## config.mk

```make
export PLATFORM = ihp-sg13g2
export DESIGN_NAME = calc_ctrl
export DESIGN_NICKNAME = d
export VERILOG_FILES = /design/src/rtl/calc_pkg.sv /design/src/rtl/calc_digit_acc.sv /design/src/rtl/calc_ctrl.sv
export SDC_FILE = /design/constraint.sdc
export NUM_CORES = 1
export LEC_CHECK = 0
export BUFFER_PORTS_ARGS = -buffer_cell sg13g2_buf_4
export CAP_MARGIN = 20
export CORE_MARGIN = 30
export CORE_UTILIZATION = 60
export DETAILED_ROUTE_END_ITERATION = 6
export HOLD_SLACK_MARGIN = 0.06
export PLACE_DENSITY = 0.79
export SETUP_SLACK_MARGIN = 0.5
export SYNTH_ARGS = -nofsm -noshare
export SYNTH_HDL_FRONTEND = slang
export SYNTH_SLANG_ARGS = --single-unit
export TNS_END_PERCENT = 1
```

## constraint.sdc

```tcl
create_clock -name IN_clk -period 5.32 [get_ports IN_clk]
set_input_delay 0.532 -clock IN_clk [delete_from_list [all_inputs] [get_ports IN_clk]]
set_output_delay 0.532 -clock IN_clk [all_outputs]
set_load 0.03 [all_outputs]
```

## src/rtl/calc_pkg.sv

```systemverilog
// rtl/calc_pkg.sv - key codes, ALU select, compare codes and sequencer states for calc_ctrl.
package calc_pkg;

    localparam logic [3:0] KEY_ADD = 4'hA;
    localparam logic [3:0] KEY_SUB = 4'hB;
    localparam logic [3:0] KEY_AND = 4'hC;
    localparam logic [3:0] KEY_OR  = 4'hD;
    localparam logic [3:0] KEY_CMP = 4'hE;
    localparam logic [3:0] KEY_EQ  = 4'hF;

    localparam logic [3:0] ALU_IDLE = 4'h0;

    localparam logic [7:0] CMP_EQ = 8'h00;
    localparam logic [7:0] CMP_LT = 8'h01;
    localparam logic [7:0] CMP_GT = 8'h02;

    typedef enum logic [1:0] {
        ST_ENTRY_A = 2'd0,
        ST_ENTRY_B = 2'd1,
        ST_EXEC    = 2'd2,
        ST_SHOW    = 2'd3
    } state_t;

endpackage

```

## src/rtl/calc_digit_acc.sv

```systemverilog
// rtl/calc_digit_acc.sv - combinational decimal entry step: cur*10 + digit with 8-bit overflow flag.
module calc_digit_acc (
    input  logic [7:0] cur,
    input  logic [3:0] digit,
    output logic [7:0] acc_next,
    output logic       ovf
);

    logic [11:0] wide;

    // 255*10 + 9 = 2559 fits in 12 bits, so the upper nibble is an exact overflow test.
    assign wide     = ({4'd0, cur} * 12'd10) + {8'd0, digit};
    assign acc_next = wide[7:0];
    assign ovf      = |wide[11:8];

endmodule

```

## src/rtl/calc_ctrl.sv

```systemverilog
// rtl/calc_ctrl.sv - keypad sequencer driving the 8-bit calculator ALU; CALC_CHAIN_EN lets an operator in SHOW chain the result.
module calc_ctrl
    import calc_pkg::*;
(
    input  logic       IN_clk,
    input  logic       IN_rst_n,
    input  logic       IN_key_valid,
    input  logic [3:0] IN_key_code,
    output logic [3:0] OUT_alu_cs,
    output logic [7:0] OUT_alu_a,
    output logic [7:0] OUT_alu_b,
    output logic       OUT_alu_carry_in,
    input  logic [7:0] IN_alu_s,
    input  logic       IN_alu_zero,
    input  logic       IN_alu_carry_out,
    output logic [7:0] OUT_display,
    output logic       OUT_neg,
    output logic       OUT_busy,
    output logic       OUT_err
);

    state_t     state, state_n;
    logic [7:0] a, b, result;
    logic [3:0] op;
    logic       neg, err, b_entered;

    logic       take, is_digit, is_op, is_eq;
    logic [7:0] acc_cur, acc_next;
    logic       acc_ovf;

    assign take     = IN_key_valid && (state != ST_EXEC);
    assign is_digit = (IN_key_code <= 4'd9);
    assign is_eq    = (IN_key_code == KEY_EQ);
    assign is_op    = !is_digit && !is_eq;

    assign acc_cur = (state == ST_ENTRY_B) ? b : a;

    calc_digit_acc u_acc (
        .cur      (acc_cur),
        .digit    (IN_key_code),
        .acc_next (acc_next),
        .ovf      (acc_ovf)
    );

    always_ff @(posedge IN_clk) begin
        if (!IN_rst_n) begin
            state <= ST_ENTRY_A;
        end else begin
            state <= state_n;
        end
    end

    always_comb begin
        state_n     = state;
        OUT_alu_cs  = ALU_IDLE;
        OUT_busy    = 1'b0;
        OUT_neg     = 1'b0;
        OUT_display = a;
        case (state)
            ST_ENTRY_A: begin
                if (take && is_op) state_n = ST_ENTRY_B;
            end
            ST_ENTRY_B: begin
                OUT_display = b_entered ? b : a;
                if (take && is_eq) state_n = ST_EXEC;
            end
            ST_EXEC: begin
                // Registers are frozen here, so the ENTRY_B view is the previous display.
                OUT_display = b_entered ? b : a;
                OUT_alu_cs  = op;
                OUT_busy    = 1'b1;
                state_n     = ST_SHOW;
            end
            ST_SHOW: begin
                OUT_display = result;
                OUT_neg     = neg;
                if (take && is_digit) state_n = ST_ENTRY_A;
`ifdef CALC_CHAIN_EN
                if (take && is_op) state_n = ST_ENTRY_B;
`endif
            end
            default: state_n = ST_ENTRY_A;
        endcase
    end

    always_ff @(posedge IN_clk) begin
        if (!IN_rst_n) begin
            a         <= 8'd0;
            b         <= 8'd0;
            op        <= ALU_IDLE;
            result    <= 8'd0;
            neg       <= 1'b0;
            err       <= 1'b0;
            b_entered <= 1'b0;
        end else begin
            case (state)
                ST_ENTRY_A: begin
                    if (take && is_digit) begin
                        if (acc_ovf) err <= 1'b1;
                        else         a   <= acc_next;
                    end else if (take && is_op) begin
                        op        <= IN_key_code;
                        b         <= 8'd0;
                        b_entered <= 1'b0;
                    end
                end
                ST_ENTRY_B: begin
                    if (take && is_digit) begin
                        if (acc_ovf) begin
                            err <= 1'b1;
                        end else begin
                            b         <= acc_next;
                            b_entered <= 1'b1;
                        end
                    end else if (take && is_op && !b_entered) begin
                        op <= IN_key_code;
                    end
                end
                ST_EXEC: begin
                    result <= IN_alu_s;
                    neg    <= 1'b0;
                    case (op)
                        KEY_SUB: neg <= IN_alu_carry_out;
                        KEY_ADD: if (IN_alu_carry_out) err <= 1'b1;
                        KEY_CMP: begin
                            if (IN_alu_zero && (IN_alu_s == 8'h00)) result <= CMP_EQ;
                            else if (IN_alu_carry_out)              result <= CMP_LT;
                            else                                    result <= CMP_GT;
                        end
                        default: ;
                    endcase
                end
                ST_SHOW: begin
                    if (take && is_digit) begin
                        a         <= {4'd0, IN_key_code};
                        b         <= 8'd0;
                        neg       <= 1'b0;
                        err       <= 1'b0;
                        b_entered <= 1'b0;
                    end
`ifdef CALC_CHAIN_EN
                    else if (take && is_op) begin
                        // Negative subtract results chain as their magnitude.
                        a         <= result;
                        b         <= 8'd0;
                        neg       <= 1'b0;
                        b_entered <= 1'b0;
                        op        <= IN_key_code;
                    end
`endif
                end
                default: ;
            endcase
        end
    end

    assign OUT_alu_a        = a;
    assign OUT_alu_b        = b;
    assign OUT_alu_carry_in = 1'b0;
    assign OUT_err          = err;

endmodule

```

## ihp-sg13g2_excerpts/config.mk

```make
# From ihp-sg13g2/config.mk (excerpt)
# The design's config.mk overrides what is set with ?=.
export DONT_USE_CELLS += \
sg13g2_lgcp_1 \
sg13g2_sighold \
sg13g2_slgcp_1 \
sg13g2_dfrbp_2
export MIN_ROUTING_LAYER    ?= Metal2
export MAX_ROUTING_LAYER    ?= Metal5
```

## ihp-sg13g2_excerpts/tech.lef

```lef
# From ihp-sg13g2/lef/sg13g2_tech.lef (excerpt)
LAYER Metal1
  TYPE ROUTING ;
  DIRECTION HORIZONTAL ;
  PITCH 0.42 ;
  WIDTH 0.16 ;
END Metal1
LAYER Metal2
  TYPE ROUTING ;
  DIRECTION VERTICAL ;
  PITCH 0.48 ;
  WIDTH 0.20 ;
END Metal2
LAYER Metal3
  TYPE ROUTING ;
  DIRECTION HORIZONTAL ;
  PITCH 0.42 ;
  WIDTH 0.20 ;
END Metal3
LAYER Metal4
  TYPE ROUTING ;
  DIRECTION VERTICAL ;
  PITCH 0.48 ;
  WIDTH 0.20 ;
END Metal4
LAYER Metal5
  TYPE ROUTING ;
  DIRECTION HORIZONTAL ;
  PITCH 0.42 ;
  WIDTH 0.20 ;
END Metal5
# From ihp-sg13g2/lef/sg13g2_stdcell.lef (excerpt)
SITE CoreSite
  CLASS CORE ;
  SIZE 0.48 BY 3.78 ;
END CoreSite
```

## ihp-sg13g2_excerpts/setRC.tcl

```tcl
# From ihp-sg13g2/setRC.tcl (excerpt)
# kohm/um and pF/um, for estimates until the routed wires are extracted.
set_layer_rc -layer Metal2 -resistance 2.53519E-03 -capacitance 1.69121E-04
set_layer_rc -layer Metal3 -resistance 1.54329E-03 -capacitance 1.82832E-04
set_layer_rc -layer Metal4 -resistance 6.31424E-04 -capacitance 1.66454E-04
set_layer_rc -layer Metal5 -resistance 6.84051E-04 -capacitance 8.57431E-05
set_wire_rc -signal -resistance 2.07259E-03 -capacitance 1.73072E-04
set_wire_rc -clock -resistance 2.48603E-03 -capacitance 1.44812E-04
```

## ihp-sg13g2_excerpts/cells.lib

```liberty
/* Parts of the Liberty data used for synthesis and timing (excerpt, values as in the source). It
   holds, for a selection of cell families, the type with the most total area after synthesis (run
   1). Some cells of the worst setup path after synthesis (run 1) are included. Some of that path's
   arcs have their delay table, with only the index points near the path's slews and loads. Of an
   arc's conditions, only those that set its delay on the path are kept. Further tables are
   examples, with their first few index points only. Everything else is left out. */
/* ihp-sg13g2/lib/sg13g2_stdcell_typ_1p20V_25C.lib */
library (sg13g2_stdcell_typ_1p20V_25C) {
  delay_model : table_lookup;
  capacitive_load_unit (1,pf);
  leakage_power_unit : "1pW";
  time_unit : "1ns";
  voltage_unit : "1V";
  nom_temperature : 25;
  nom_voltage : 1.2;
  operating_conditions (sg13g2_stdcell_typ_1p20V_25C) {
    process : 1;
    temperature : 25;
    voltage : 1.2;
  }
  power_lut_template (POWER_7x7ds1) {
    variable_1 : input_transition_time;
    variable_2 : total_output_net_capacitance;
  }
  lu_table_template (TIMING_DELAY_7x7ds1) {
    variable_1 : input_net_transition;
    variable_2 : total_output_net_capacitance;
  }
  power_lut_template (passive_POWER_7x1ds1) {
    variable_1 : input_transition_time;
  }
  cell (sg13g2_a21o_1) {
    area : 12.7008;
    pin (X) {
      direction : "output";
      function : "((A1*A2)+B1)";
      timing () {
        related_pin : "A1";
        timing_sense : positive_unate;
        timing_type : combinational;
        when : "!B1";
        cell_fall (TIMING_DELAY_7x7ds1) {
          index_1 ("0.0186, 0.0966");
          index_2 ("0.001, 0.0234");
          values ( \
            "0.0920313, 0.15567", \
            "0.121914, 0.18623" \
          );
        }
      }
    }
    pin (A1) {
      direction : "input";
      capacitance : 0.00271758;
    }
    pin (A2) {
      direction : "input";
      capacitance : 0.00280734;
    }
    pin (B1) {
      direction : "input";
      capacitance : 0.00263163;
    }
  }
  cell (sg13g2_a21oi_1) {
    area : 9.072;
    cell_leakage_power : 114.477;
    pin (Y) {
      direction : "output";
      function : "!((A1*A2)+B1)";
    }
    pin (A1) {
      direction : "input";
      capacitance : 0.00301392;
    }
    pin (A2) {
      direction : "input";
      capacitance : 0.00304949;
    }
    pin (B1) {
      direction : "input";
      capacitance : 0.00287829;
    }
  }
  cell (sg13g2_buf_8) {
    area : 23.5872;
    pin (X) {
      direction : "output";
      function : "A";
      timing () {
        related_pin : "A";
        timing_sense : positive_unate;
        timing_type : combinational;
        cell_fall (TIMING_DELAY_7x7ds1) {
          index_1 ("0.0186, 0.0966");
          index_2 ("0.001, 0.1872, 0.312");
          values ( \
            "0.0630408, 0.128584, 0.164302", \
            "0.100198, 0.166951, 0.202729" \
          );
        }
      }
    }
    pin (A) {
      direction : "input";
      capacitance : 0.00856578;
    }
  }
  cell (sg13g2_dfrbpq_1) {
    area : 48.9888;
    cell_leakage_power : 510.516;
    pin (Q) {
      direction : "output";
      function : "IQ";
    }
    pin (CLK) {
      direction : "input";
      capacitance : 0.00276968;
      internal_power () {
        rise_power (passive_POWER_7x1ds1) {
          index_1 ("0.0186, 0.0966");
          values ( \
            "0.0110468, 0.0106605" \
          );
        }
      }
    }
    pin (D) {
      direction : "input";
      capacitance : 0.00141962;
    }
    pin (RESET_B) {
      direction : "input";
      capacitance : 0.00508666;
    }
    ff (IQ,IQN) {
      clear : "RESET_B'";
      clocked_on : "CLK";
      next_state : "D";
    }
  }
  cell (sg13g2_mux2_1) {
    area : 18.144;
    cell_leakage_power : 246.339;
    pin (X) {
      direction : "output";
      function : "(!S*A0)+(S*A1)";
      timing () {
        related_pin : "A1";
        timing_sense : positive_unate;
        timing_type : combinational;
        cell_rise (TIMING_DELAY_7x7ds1) {
          index_1 ("0.0186, 0.0966, 0.174, 0.3294");
          index_2 ("0.001, 0.0234");
          values ( \
            "0.0739772, 0.147182", \
            "0.10688, 0.181721", \
            "0.128941, 0.206308", \
            "0.160148, 0.242939" \
          );
        }
      }
      internal_power () {
        related_pin : "S";
        rise_power (POWER_7x7ds1) {
          index_1 ("0.0186, 0.0966");
          index_2 ("0.001, 0.0234, 0.039");
          values ( \
            "0.00907677, 0.00945737, 0.00948487", \
            "0.00898543, 0.00934673, 0.00940513" \
          );
        }
      }
    }
    pin (A0) {
      direction : "input";
      capacitance : 0.00278055;
    }
    pin (A1) {
      direction : "input";
      capacitance : 0.00288461;
    }
    pin (S) {
      direction : "input";
      capacitance : 0.00505031;
    }
  }
  cell (sg13g2_nand2_1) {
    area : 7.2576;
    cell_leakage_power : 81.2456;
    pin (Y) {
      direction : "output";
      function : "!(A*B)";
      timing () {
        related_pin : "B";
        timing_sense : negative_unate;
        timing_type : combinational;
        cell_rise (TIMING_DELAY_7x7ds1) {
          index_1 ("0.0186, 0.0966");
          index_2 ("0.001, 0.0234, 0.039");
          values ( \
            "0.0264791, 0.090237, 0.133536", \
            "0.0522366, 0.133473, 0.178013" \
          );
        }
      }
    }
    pin (A) {
      direction : "input";
      capacitance : 0.00288593;
    }
    pin (B) {
      direction : "input";
      capacitance : 0.00297812;
    }
  }
}
```

Yosys cells after proc, flatten, opt, wreduce, memory -nomap -nowiden
Cells that the tools add are included.
{"block": "totals", "register_bits": 33, "in_bits": 17, "output_inout_bits": 32, "elab_cells": 97}
{"block": "op_classes", "addsub": 1, "multipliers": 1, "magnitude_cmp": 1, "eq_ne": 22, "n_mux": 39, "n_reduce_logical": 25}
{"operator": "2-to-1 mux 8 bit", "n": 9}
{"operator": "one-hot mux 8 bit (2 select lines)", "n": 2}
{"operator": "one-hot mux 8 bit (3 select lines)", "n": 1}
{"operator": "2-to-1 mux 4 bit", "n": 5}
{"operator": "inequality test 2 bit, second input constant", "n": 9}
{"operator": "== test 4 bit, second input constant", "n": 4}
{"operator": "adder 12 x 4 -> 12 bit", "n": 1}
{"operator": "2-to-1 mux 1 bit", "n": 12}
{"operator": "inequality test 2 x 1 -> 1 bit, second input constant", "n": 6}
{"operator": "multiplier 8 x 3 -> 11 bit, second input constant", "n": 1}
{"operator": "2-to-1 mux 2 bit", "n": 5}
{"operator": "AND reduction 5 bit", "n": 2}
{"operator": "logical NOT 8 bit", "n": 1}
{"operator": "one-hot mux 2 bit (4 select lines)", "n": 1}
{"operator": "one-hot mux 4 bit (2 select lines)", "n": 1}
{"operator": "logical AND 1 bit", "n": 7}
{"operator": "one-hot mux 1 bit (3 select lines)", "n": 2}
{"operator": "AND reduction 6 bit", "n": 1}
{"operator": "nonzero test 2 bit", "n": 3}
{"operator": "== test 2 bit, second input constant", "n": 2}
{"operator": "less-or-equal comparator 4 bit, second input constant", "n": 1}
{"operator": "AND reduction 4 bit", "n": 1}
{"operator": "OR reduction 2 bit", "n": 2}
{"operator": "OR reduction 4 bit", "n": 1}
{"operator": "other kinds (7)", "n": 9}

Logic depth before layout (Yosys ltp)
Gate-level depths: netlist (run 1).
{"block": "logic_depth", "ltp_word": 8, "depth_mapped": 15, "mapped_depth_nobuf": 9}

By module
From an unflattened synthesis (run 1), not the netlist that was laid out.
{"block": "unflattened", "hier_cells": 334, "area_unflattened_um2": 4591.9}
{"module": "calc_ctrl", "instances": 1, "cells_each": 250, "area_each_um2": 3690.2, "seq_area_each_um2": 1616.6}
{"module": "calc_digit_acc", "instances": 1, "cells_each": 84, "area_each_um2": 901.7, "seq_area_each_um2": 0.0}

Worst setup path before layout (run 1)
Ideal clock, no wire load.
{"block": "synth_path", "path_kind": "input to register", "from": "in IN_key_code[3]", "to": "reg b[1] (netlist: OUT_alu_b[1])", "setup_time_ps": 118, "arrival_time_ps": 1881, "required_ps": 5202, "setup_slack_ps": 3321, "path_stages": 13, "n_path_buf": 4, "path_cell_list": "buf_1 > mux2_1 > nand3_1 > and4_1 > a21o_1 > nand2_1 > nand4_1 > buf_4 > a21o_2 > buf_8 > o21ai_1 > buf_4 > a21o_1"}
{"block": "synth_between", "elab_chain_len": 6, "elab_cells_between_ends": 15, "cone_classes": "add/sub: 1; order compare: 1; eq/ne: 6; reduce/logical: 7"}
{"element": "start, declared", "line": "calc_ctrl.sv:8", "source": "input logic [3:0] IN_key_code,"}
{"element": "branches (longest 5 deep; another with adder 12 x 4 -> 12 bit)"}
{"element": "AND reduction 6 bit (no source line) *"}
{"element": "end signal, assigned", "line": "calc_ctrl.sv:112", "source": "b <= acc_next;"}
{"element": "end, declared", "line": "calc_ctrl.sv:23", "source": "logic [7:0] a, b, result;"}
Every way passes the cells marked *.
A chain may end at the register's enable or synchronous reset.

Worst setup path in the final report (run 1)
{"block": "layout_path", "from": "reg state[1]", "to": "reg b[7] (netlist: OUT_alu_b[7])"}
{"block": "layout_between", "elab_chain_len": 7, "elab_cells_between_ends": 21, "cone_classes": "add/sub: 1; mul: 1; eq/ne: 8; mux: 4; reduce/logical: 7"}
{"element": "start, declared", "line": "calc_ctrl.sv:22", "source": "state_t state, state_n;"}
{"element": "start signal, assigned", "line": "calc_ctrl.sv:49", "source": "state <= state_n;"}
{"element": "== test 2 x 1 -> 1 bit", "line": "calc_ctrl.sv:36, calc_ctrl.sv:96"}
{"element": "2-to-1 mux 8 bit", "line": "calc_ctrl.sv:36", "source": "assign acc_cur = (state == ST_ENTRY_B) ? b : a;"}
{"element": "multiplier 8 x 3 -> 11 bit", "line": "calc_digit_acc.sv:12", "source": "assign wide = ({4'd0, cur} * 12'd10) + {8'd0, digit};"}
{"element": "adder 12 x 4 -> 12 bit", "line": "calc_digit_acc.sv:12"}
{"element": "OR reduction 4 bit or 2-to-1 mux 8 bit (tied branches)", "line": "calc_digit_acc.sv:14, calc_ctrl.sv:109"}
{"element": "inequality test 2 bit (no source line) or 2-to-1 mux 8 bit (tied branches)"}
{"element": "AND reduction 6 bit (no source line) or one-hot mux 8 bit (3 select lines) (tied branches)"}
Several ways; a longest one is shown, not always the timed one. The select of a mux whose other input is x is not followed.

The excerpt's cells in the synthesized netlist (run 1)
{"lib_cell": "dfrbpq_1", "n": 33, "area_um2": 1616.6}
{"lib_cell": "mux2_1", "n": 23, "area_um2": 417.3}
{"lib_cell": "a21oi_1", "n": 38, "area_um2": 344.7}
{"lib_cell": "nand2_1", "n": 41, "area_um2": 297.6}
{"lib_cell": "a21o_1", "n": 14, "area_um2": 177.8}
{"lib_cell": "buf_8", "n": 3, "area_um2": 70.8}
{"lib_cell": "other types (31)", "n": 259, "area_um2": 2583.5}
{"lib_cell": "total", "n": 411, "area_um2": 5508.3}

Slew, load and delay along the worst setup path after synthesis (run 1)
Ideal clock, no wire load.
{"block": "synth_path_start", "path_kind": "input to register", "port_arrival_ns": 0.5320}
{"lib_cell": "buf_1", "arc": "A->X", "edge_in_out": "rise->rise", "input_transition_ns": 0.0000, "fanout": 10, "output_load_pF": 0.0314, "arc_delay_ns": 0.1295}
{"lib_cell": "mux2_1", "arc": "A1->X", "edge_in_out": "rise->rise", "input_transition_ns": 0.1358, "fanout": 1, "output_load_pF": 0.0031, "arc_delay_ns": 0.1252}
{"lib_cell": "nand3_1", "arc": "C->Y", "edge_in_out": "rise->fall", "input_transition_ns": 0.0373, "fanout": 2, "output_load_pF": 0.0053, "arc_delay_ns": 0.0897}
{"lib_cell": "and4_1", "arc": "B->X", "edge_in_out": "fall->fall", "input_transition_ns": 0.0868, "fanout": 2, "output_load_pF": 0.0058, "arc_delay_ns": 0.1143}
{"lib_cell": "a21o_1", "arc": "A1->X", "edge_in_out": "fall->fall", "input_transition_ns": 0.0330, "fanout": 2, "output_load_pF": 0.0058, "arc_delay_ns": 0.1111}
{"lib_cell": "nand2_1", "arc": "B->Y", "edge_in_out": "fall->rise", "input_transition_ns": 0.0359, "fanout": 3, "output_load_pF": 0.0115, "arc_delay_ns": 0.0638}
{"lib_cell": "nand4_1", "arc": "A->Y", "edge_in_out": "rise->fall", "input_transition_ns": 0.0622, "fanout": 1, "output_load_pF": 0.0036, "arc_delay_ns": 0.0926}
{"lib_cell": "buf_4", "arc": "A->X", "edge_in_out": "fall->fall", "input_transition_ns": 0.0833, "fanout": 6, "output_load_pF": 0.0197, "arc_delay_ns": 0.1066}
{"lib_cell": "a21o_2", "arc": "A1->X", "edge_in_out": "fall->fall", "input_transition_ns": 0.0320, "fanout": 1, "output_load_pF": 0.0084, "arc_delay_ns": 0.1338}
{"lib_cell": "buf_8", "arc": "A->X", "edge_in_out": "fall->fall", "input_transition_ns": 0.0388, "fanout": 5, "output_load_pF": 0.0170, "arc_delay_ns": 0.0783}
{"lib_cell": "o21ai_1", "arc": "A1->Y", "edge_in_out": "fall->rise", "input_transition_ns": 0.0227, "fanout": 1, "output_load_pF": 0.0039, "arc_delay_ns": 0.0884}
{"lib_cell": "buf_4", "arc": "A->X", "edge_in_out": "rise->rise", "input_transition_ns": 0.0762, "fanout": 8, "output_load_pF": 0.0228, "arc_delay_ns": 0.1196}
{"lib_cell": "a21o_1", "arc": "A2->X", "edge_in_out": "rise->rise", "input_transition_ns": 0.0419, "fanout": 1, "output_load_pF": 0.0014, "arc_delay_ns": 0.0959}
{"block": "synth_path_end", "arrival_time_ns": 1.8808, "required_ns": 5.2019, "setup_slack_ns": 3.3211}

==> flow_summary_export.csv, run 1 <==
group,metric,value,unit
run_status,status,"finished, final reports clean",
sta,worst_pin_slew,403,ps
power,pwr_density_cell,111,mW/mm^2
synthesis,syn_area,0.00551,sq mm
drt,drcViolationCount,0,
synthesis,syn_inst,411,
die,num_io_pins,49,
power,p_leak,0.198,uW
critical_path,r2r-start,"state[1]",
die,rows,25,
sta,finalSetupViolations,0,
drt,first_pass_iters,4,
global_route,grt_use_total,7.08,%
critical_path,worst_setup_path_start_kind,"flop",
critical_path,r2r_end,"OUT_alu_b[7]",
finish,fin_util,70.5,%
die,die_x,156,microns
hold_path,min_from,"result[4]",
sta,fin_skew,6.65,ps
global_route,overflow,0,
drt,routed-wl-metal4,615,microns
sta,hold_violations,0,
clocking,clock-root-buffer,"buf_4",
clocking,path_clk_slew,40,ps
sta,fmax,399,MHz
clocking,insertion_delay,230,ps
critical_path,endpoint_kind,"flop",
global_route,antenna_found_initial,0,
synthesis,netlist-cell-type-count,37,
clocking,cts.sinks,33,
critical_path,path_max_fanout,8,
critical_path,ff2ff_path_depth,10,
synthesis,yosysSeqAreaShare,29.3,%
sta,fin_crit_sh,47.1,%
global_route,grt_pass1_wl,19500,microns
critical_path,crit_type,"reg2reg",
drt,vias,3079,
finish,finalNetCount,510,
finish,antennaDiodeCount,0,
finish,areaGrowthSynthToFinish,15.5,%
sta,rsz0062_at_grt,"false",
finish,drive_gt1_share,12.4,%
critical_path,rrSetupSlack,2810,ps
drt,avgRoutedWirePerCell,25.1,microns
clocking,cts_tree,"built",
power,ir_worst_vdd,1790,uV
hold_path,hold_depth,2,
sta,slew_headroom,83.9,%
synthesis,avgSynthCellArea,13.4,sq um
die,die_area,0.0243,sq mm
clocking,cts_setup_buffers,0,
critical_path,required,5430,ps
sta,finalSetupTns,0,ps
sta,finalMaxSlewViolations,0,
job,drv_cap,0,
global_route,grt_max_degree,9,
global_route,grt_pass1_vias,3036,
sta,period_minus_slack,2510,ps
drt,metal3_length,5270,microns
drt,wl_metal2,6550,microns
critical_path,cp.arrival,2620,ps
finish,n_fill_cell,477,
place,gp_congestion,0.532,
drt,drtIter0Drc,235,
place,dp_slack,2820,ps
die,coreArea,0.00903,sq mm
place,hpwl,10200,microns
hold_path,hold_class,"reg2reg",
clocking,hold_buffers,0,
clocking,cts.repair.resized,0,
synthesis,synth_top_flop_cell,"dfrbpq_1",
clocking,h-tree-depth,3,
clocking,cts.path.max_buffers,2,
synthesis,synth-seq-cells,33,
sta,finalWorstSetupSlack,2810,ps
finish,layout_commonest_cell,"buf_4",
drt,antenna_left,0,
die,initial_core_util,61.0,%
clocking,cts_made_buffers,9,
finish,final_cell_mix,"buf_4 (56), nand2_1 (41), a21oi_1 (38)",
drt,wirelength,12500,microns
hold_path,hold_path_end,"result[4]",
synthesis,synth_warnings,1,
sta,drv_fanout,0,
place,port_buffers,47,
sta,hold_slack,301,ps
die,tap_cells,0,
die,die_y,156,microns
drt,viasPerCell,6.18,
[synth_stat cells (2+ instances only)]
cell,number,area share (%)
buf_2,6,0.99
and4_1,3,0.79
nor2b_1,7,1.2
inv_1,11,1.1
o21ai_1,26,4.3
nor2b_2,2,0.46
buf_1,21,2.8
xor2_1,6,1.6
a21oi_1,38,6.3
nand3_1,21,3.5
nor4_1,3,0.59
mux2_1,23,7.6
buf_8,3,1.3
a21o_1,14,3.2
nand2_1,41,5.4
nand2b_1,16,2.6
and2_1,16,2.6
buf_16,2,1.6
a22oi_1,5,0.98
or4_1,2,0.53
xnor2_1,20,5.3
dfrbpq_1,33,29
nor3_1,22,3.6
buf_4,5,1.3
a221oi_1,2,0.53
nor2_1,33,4.3
nand4_1,8,1.6
nand3b_1,5,1.2
or2_1,9,1.5
[sequential cells by signal, indices dropped and copies added (netlist names)]
name       cells
state          2
b_entered      1
result         8
OUT_alu_b      8
neg            1
op             4
OUT_err        1
OUT_alu_a      8
[kinds of logic (layout without fill, tap and decap cells)]
logic type      after synthesis  after routing  synth area share (%)
compound gates               86             86                  15.5
other cells                   2             34                 0.264
buf+inv                      48            103                  9.09
flops                        33             33                  29.3
xor+xnor                     26             26                  6.85
mux                          24             24                  7.94
simple gates                192            192                  31.0
[worst max path at each step]
stage / end / slack, ps / startpoint / cells past startpoint
2_1_floorplan: OUT_alu_b[1] / 3320 / IN_key_code[3] / 13
3_3_place_gp: OUT_alu_b[6] / 2910 / IN_key_code[3] / 11
3_5_place_dp: OUT_alu_b[7] / 2820 / IN_key_code[3] / 11
4_1_cts: OUT_alu_b[7] / 2830 / state[1] / 10
5_1_grt: OUT_alu_b[1] / 2640 / state[1] / 10
6_report: OUT_alu_b[7] / 2810 / state[1] / 10
[worst max-delay path: stages (launching register included)]
cell      delay, ps
dfrbpq_1        250
nand2b_2        180
buf_1           200
buf_1           230
mux2_1          240
nand4_1          50
and3_1          140
nand4_1         320
a21o_2          250
o21ai_1         330
a21o_1          200
[layer usage]
metal	GRT usage, %	up-vias	part of all wire [%]
Metal4	0.0939	6	4.9
Metal3	10.5	114	42
Metal5	0	-	0.38
Metal2	18.6	1390	52
Metal1	-	1569	-
[report_power, final]
part / total [uW] / switching, uW / internal (uW)
Sequential: 363 / 10.8 / 352
Clock: 131 / 64.7 / 65.8
Combinational: 214 / 123 / 91.4
[layout make-up]
type / count / area (sq um) / area share [%]
inverters: 11 / 59.9 / 0.941
repair buffers: 76 / 893 / 14.0
multi-input cells: 328 / 3380 / 53.1
clock inverters: 7 / 38.1 / 0.599
tie cells: 34 / 247 / 3.88
clock buffers: 9 / 131 / 2.05
flip-flops and latches: 33 / 1620 / 25.4
[metrics by stage]
stage | cells | instance area, sq um | total power (uW)
floorplan | 443 | 5740 | 526
global placement | 482 | 6190 | 575
detailed placement | 482 | 6190 | 579
CTS | 498 | 6360 | 709
global route | 498 | 6360 | 741
finish | 498 | 6360 | 708
No activity file was read; power rests on OpenSTA's default activity.
==> run 2, diff against run 1 <==
--- a/config.mk
+++ b/config.mk
@@ -8,10 +8,10 @@
 export BUFFER_PORTS_ARGS = -buffer_cell sg13g2_buf_4
 export CAP_MARGIN = 20
 export CORE_MARGIN = 30
-export CORE_UTILIZATION = 60
+export CORE_UTILIZATION = 54
 export DETAILED_ROUTE_END_ITERATION = 6
 export HOLD_SLACK_MARGIN = 0.06
-export PLACE_DENSITY = 0.79
+export PLACE_DENSITY = 0.75
 export SETUP_SLACK_MARGIN = 0.5
 export SYNTH_ARGS = -nofsm -noshare
 export SYNTH_HDL_FRONTEND = slang
==> constraint.sdc (replaced) <==
create_clock -name IN_clk -period 2.1 [get_ports IN_clk]
set_input_delay 0.21 -clock IN_clk [delete_from_list [all_inputs] [get_ports IN_clk]]
set_output_delay 0.21 -clock IN_clk [all_outputs]
set_load 0.03 [all_outputs]
==> run 2 against run 1 <==
Compared with the run above:
- global-route usage is 0.27 points lower
- core utilization is 2.1 points lower
- power grew to 2.6 times the previous value
- cell area is 5.9% higher
- register-to-register slack worse by 2600 ps
- die area is 6.8% higher
- count of clock-buffer cells in the layout stayed put
- non-clock buffer count is 40 higher
- clock power is 150% higher
- clock skew is 3.6 ps lower
- combinational power grew to 2.8 times the previous value
- fmax is 34% higher
==> flow_summary_export.csv, run 2 (synthesized netlist as in run 1, its figures left out) <==
group,metric,value,unit
clocking,insertion_delay,220,ps
sta,fin_skew,3.00,ps
drt,first_pass_iters,4,
clocking,cts_tree,"built",
sta,fmax,535,MHz
sta,finalMaxSlewViolations,0,
finish,areaGrowthSynthToFinish,22.3,%
finish,layout_commonest_cell,"buf_4",
place,hpwl,10500,microns
clocking,cts.path.max_buffers,2,
global_route,grt.metal4_usage,0.190,%
sta,worst_pin_slew,404,ps
critical_path,endpoint_kind,"flop",
finish,antennaDiodeCount,0,
finish,drive_gt1_share,17.5,%
sta,period_minus_slack,1870,ps
clocking,h-tree-depth,3,
power,ir_worst_vdd,3210,uV
global_route,grt_pass1_vias,3026,
die,tap_cells,0,
place,placed_cell_area,0.00630,sq mm
run_status,status,"finished, final reports clean",
global_route,busiest_layer,"Metal2",
die,coreArea,0.00986,sq mm
place,gp_congestion,0.526,
sta,finalSetupTns,0,ps
critical_path,worst_setup_path_start_kind,"flop",
global_route,use_metal2,18.9,%
global_route,grt_use_total,6.81,%
finish,finalNetCount,550,
sta,hold_violations,0,
critical_path,cp.arrival,1980,ps
global_route,grt_pass1_wl,20300,microns
die,initial_core_util,55.9,%
clocking,clock-root-buffer,"buf_4",
drt,drcViolationCount,0,
die,die_area,0.0259,sq mm
critical_path,crit_type,"reg2reg",
finish,design_area,0.00674,sq mm
critical_path,required,2210,ps
place,port_buffers,47,
finish,final_cell_mix,"buf_4 (58), buf_1 (52), nand2_1 (40), a21oi_1 (37), tiehi (33)",
sta,drv_fanout,0,
place,dp_slack,159,ps
global_route,antenna_found_initial,0,
finish,n_fill_cell,513,
sta,rsz0062_at_grt,"true",
clocking,path_clk_slew,40,ps
power,p_leak,0.233,uW
sta,finalWorstSetupSlack,231,ps
finish,multi_input_area,0.00341,sq mm
global_route,grtUsagemetal3,9.27,%
sta,slew_headroom,83.9,%
place,dp_cells,494,
drt,vias,3254,
clocking,cts_made_buffers,9,
die,num_io_pins,49,
critical_path,path_max_fanout,6,
die,rows,26,
sta,fin_crit_sh,89.0,%
drt,viasPerCell,6.05,
clocking,cts.sinks,33,
job,drv_cap,0,
die,die_y,161,microns
global_route,overflow,0,
finish,register_area,0.00163,sq mm
sta,finalSetupViolations,0,
hold_path,hold_class,"in2reg",
finish,fin_util,68.3,%
drt,avgRoutedWirePerCell,24.5,microns
drt,antenna_left,0,
drt,drtIter0Drc,236,
die,die_x,161,microns
finish,stdcell_count,538,
global_route,grt_max_degree,9,
drt,wirelength,13200,microns
power,pwr_density_cell,275,mW/mm^2
==> run 2: metrics by stage <==
stage	hold slack, ps	power, uW
CTS	149	1840
finish	157	1850
floorplan	271	1350
global route	142	1930
detailed placement	289	1480
global placement	286	1470
==> run 2: area by class of cell <==
type	count	share of cell area [%]
flip-flops and latches	33	24.2
tie cells	34	3.66
repair buffers	116	18.2
inverters	11	0.889
clock buffers	9	1.94
clock inverters	7	0.566
multi-input cells	328	50.6
==> run 2: timing repair <==
item / 4_1_cts / 5_1_grt
hold buffers: 0 / 0
gates resized for setup: 18 / 3
setup endpoints to repair: 26 / 31
pin swaps: 12 / 11
setup buffers: 26 / 2
==> run 2: worst max-delay path: stages (launching register included) <==
cell	delay [ps]
dfrbpq_2	200
nor2b_2	180
buf_2	130
mux2_2	220
xnor2_1	130
buf_1	90
buf_1	70
buf_1	70
buf_2	80
xnor2_1	100
xnor2_1	150
nand2_1	90
nor4_2	140
a21o_1	90
==> run 2: power by group <==
group          switching [uW]  internal [uW]  total [uW]
clock                     159            167         325
combinational             326            270         596
sequential               34.1            895         929
==> run 2: per-layer routing <==
layer | vias to the layer above | routed length, microns | share of wire, %
Metal1 | 1645 | - | -
Metal2 | 1474 | 7220 | 55
Metal3 | 129 | 5210 | 40
Metal4 | 6 | 713 | 5.4
Metal5 | - | 11 | 0.084
==> run 2: worst paths after layout <==
| kind | from | endpoint | slack [ps] | depth (start not counted) |
|---|---|---|---|---|
| worst min register to register | result[5] | result[5] | 300 | 2 |
| worst min-delay path | IN_rst_n | op[1] | 160 | 2 |
| worst max-delay path | state[0] | OUT_alu_b[4] | 230 | 13 |
| worst max register to register | state[0] | OUT_alu_b[4] | 230 | 13 |
==> run 3, diff against run 2 <==
==> constraint.sdc (replaced) <==
create_clock -name IN_clk -period 2.1 [get_ports IN_clk]
set_input_delay 0.105 -clock IN_clk [delete_from_list [all_inputs] [get_ports IN_clk]]
set_output_delay 0.105 -clock IN_clk [all_outputs]
set_load 0.03 [all_outputs]
==> run 3 against run 2 <==
Compared with the run above:
- sequential power shrank 0.5%
- sequential share of layout area shrank 0.80 points
- die area is the same
- routed wire length grew 2.2%
- power grew 1.2%
- cell area grew 3.4%
- fmax shrank 1.1%
- via count grew 0.74%
- core utilization grew 2.3 points
- critical path depth is the same
- register-to-register slack lost 20 ps
- clock power is essentially flat
==> flow_summary_export.csv, run 3 (synthesized netlist as in run 1, its figures left out) <==
group,metric,value,unit
finish,finalNetCount,558,
global_route,grt_pass1_wl,20200,microns
place,gp_congestion,0.527,
die,coreArea,0.00986,sq mm
die,die_y,161,microns
critical_path,rrSetupSlack,210,ps
clocking,cts_made_buffers,9,
clocking,h-tree-depth,3,
finish,n_fill_cell,510,
finish,final_cell_mix,"buf_4 (57), buf_1 (52), nand2_1 (39), a21oi_1 (36), tiehi (33)",
place,port_buffers,47,
die,initial_core_util,55.9,%
die,die_x,161,microns
global_route,overflow,0,
sta,finalSetupViolations,0,
clocking,path_clk_slew,40,ps
drt,first_pass_iters,4,
clocking,cts.path.max_buffers,2,
sta,finalSetupTns,0,ps
critical_path,cp-startpoint,"state[1]",
drt,wl_metal2,7350,microns
die,tap_cells,0,
place,hpwl,10500,microns
critical_path,cp-endpoint,"OUT_alu_b[4]",
critical_path,worst_setup_path_start_kind,"flop",
power,p_leak,0.220,uW
finish,drive_gt1_share,18.7,%
sta,fmax,529,MHz
drt,drtIter0Drc,216,
sta,finalMaxSlewViolations,0,
critical_path,endpoint_kind,"flop",
global_route,grt_max_degree,9,
finish,register_area,0.00163,sq mm
run_status,status,"finished, final reports clean",
drt,routed-wl-metal4,835,microns
critical_path,r2r_end,"OUT_alu_b[4]",
global_route,grt_pass1_vias,3114,
finish,layout_commonest_cell,"buf_4",
sta,drv_fanout,0,
die,rows,26,
finish,multi_input_area,0.00344,sq mm
critical_path,crit_type,"reg2reg",
drt,drcViolationCount,0,
critical_path,required,2210,ps
place,dp_slack,121,ps
global_route,grt_use_total,6.82,%
drt,metal3_length,5180,microns
drt,viasPerCell,6.00,
hold_path,hold_class,"in2reg",
clocking,cts_tree,"built",
critical_path,cp.arrival,2000,ps
sta,slew_headroom,84.6,%
sta,period_minus_slack,1890,ps
drt,vias,3278,
power,pwr_density_cell,269,mW/mm^2
clocking,insertion_delay,220,ps
power,ir_worst_vdd,4120,uV
clocking,clock-root-buffer,"buf_4",
finish,antennaDiodeCount,0,
clocking,cts.sinks,33,
critical_path,r2r-start,"state[1]",
sta,hold_slack,146,ps
critical_path,ff2ff_path_depth,13,
sta,fin_skew,2.96,ps
sta,fin_crit_sh,90.0,%
critical_path,path_max_fanout,6,
sta,worst_pin_slew,386,ps
die,die_area,0.0259,sq mm
die,num_io_pins,49,
drt,antenna_left,0,
drt,avgRoutedWirePerCell,24.6,microns
sta,hold_violations,0,
sta,rsz0062_at_grt,"true",
global_route,antenna_found_initial,0,
job,drv_cap,0,
finish,areaGrowthSynthToFinish,26.5,%
drt,wirelength,13500,microns
sta,finalWorstSetupSlack,210,ps
[run 3: worst min path at each step]
stage	end	depth (start not counted)	start	slack [ps]
2_1_floorplan	OUT_alu_a[0]	2	IN_key_code[0]	210
3_3_place_gp	result[5]	2	result[5]	280
3_5_place_dp	result[7]	2	result[7]	290
4_1_cts	result[7]	3	IN_alu_s[7]	60
5_1_grt	result[0]	5	IN_alu_s[0]	150
6_report	result[0]	5	IN_alu_s[0]	150
[run 3: report_power, final]
| part | internal (uW) | switching (uW) |
|---|---|---|
| Sequential | 895 | 29.0 |
| Clock | 167 | 157 |
| Combinational | 289 | 338 |
| Total | 1350 | 523 |
[run 3: cell type report]
cell class | count | share of cell area [%]
clock inverters | 7 | 0.547
flip-flops and latches | 33 | 23.4
tie cells | 34 | 3.54
clock buffers | 9 | 1.88
repair buffers | 124 | 20.4
multi-input cells | 328 | 49.4
inverters | 11 | 0.859
[run 3: repair_timing]
| action | in CTS | in global routing |
|---|---|---|
| setup endpoints to repair | 18 | 26 |
| pin swaps | 12 | 7 |
| endpoints found under the hold margin | 5 | 3 |
| cloned | 0 | 0 |
| resized for setup | 21 | 9 |
| setup buffers | 21 | 10 |
| hold buffers | 5 | 3 |
[run 3: layer usage]
| layer | part of all wire [%] | vias up | GRT usage [%] |
|---|---|---|---|
| Metal3 | 39 | 149 | 9.75 |
| Metal5 | 0.62 | - | 0 |
| Metal2 | 55 | 1460 | 18.5 |
| Metal4 | 6.2 | 5 | 0 |
| Metal1 | - | 1664 | - |
[run 3: worst max-delay path, cell delays in order (launching register included)]
cell      delay (ps)
dfrbpq_2         200
nand2b_2         150
buf_8            110
buf_2             80
mux2_2           160
nor2_2            40
nor4_2           170
nand4_1          140
buf_2            130
nor2b_1           60
a22oi_1          130
buf_1            120
nor4_2           170
a21o_1           110
[run 3: per-stage QoR]
step	cell area, sq um	cells	utilization (%)	power (uW)
finish	6970	546	70.7	1870
CTS	6800	533	69.0	1850
global route	6970	546	70.7	1960
detailed placement	6290	491	63.8	1480
floorplan	5790	443	-	1350
global placement	6290	491	63.8	1470
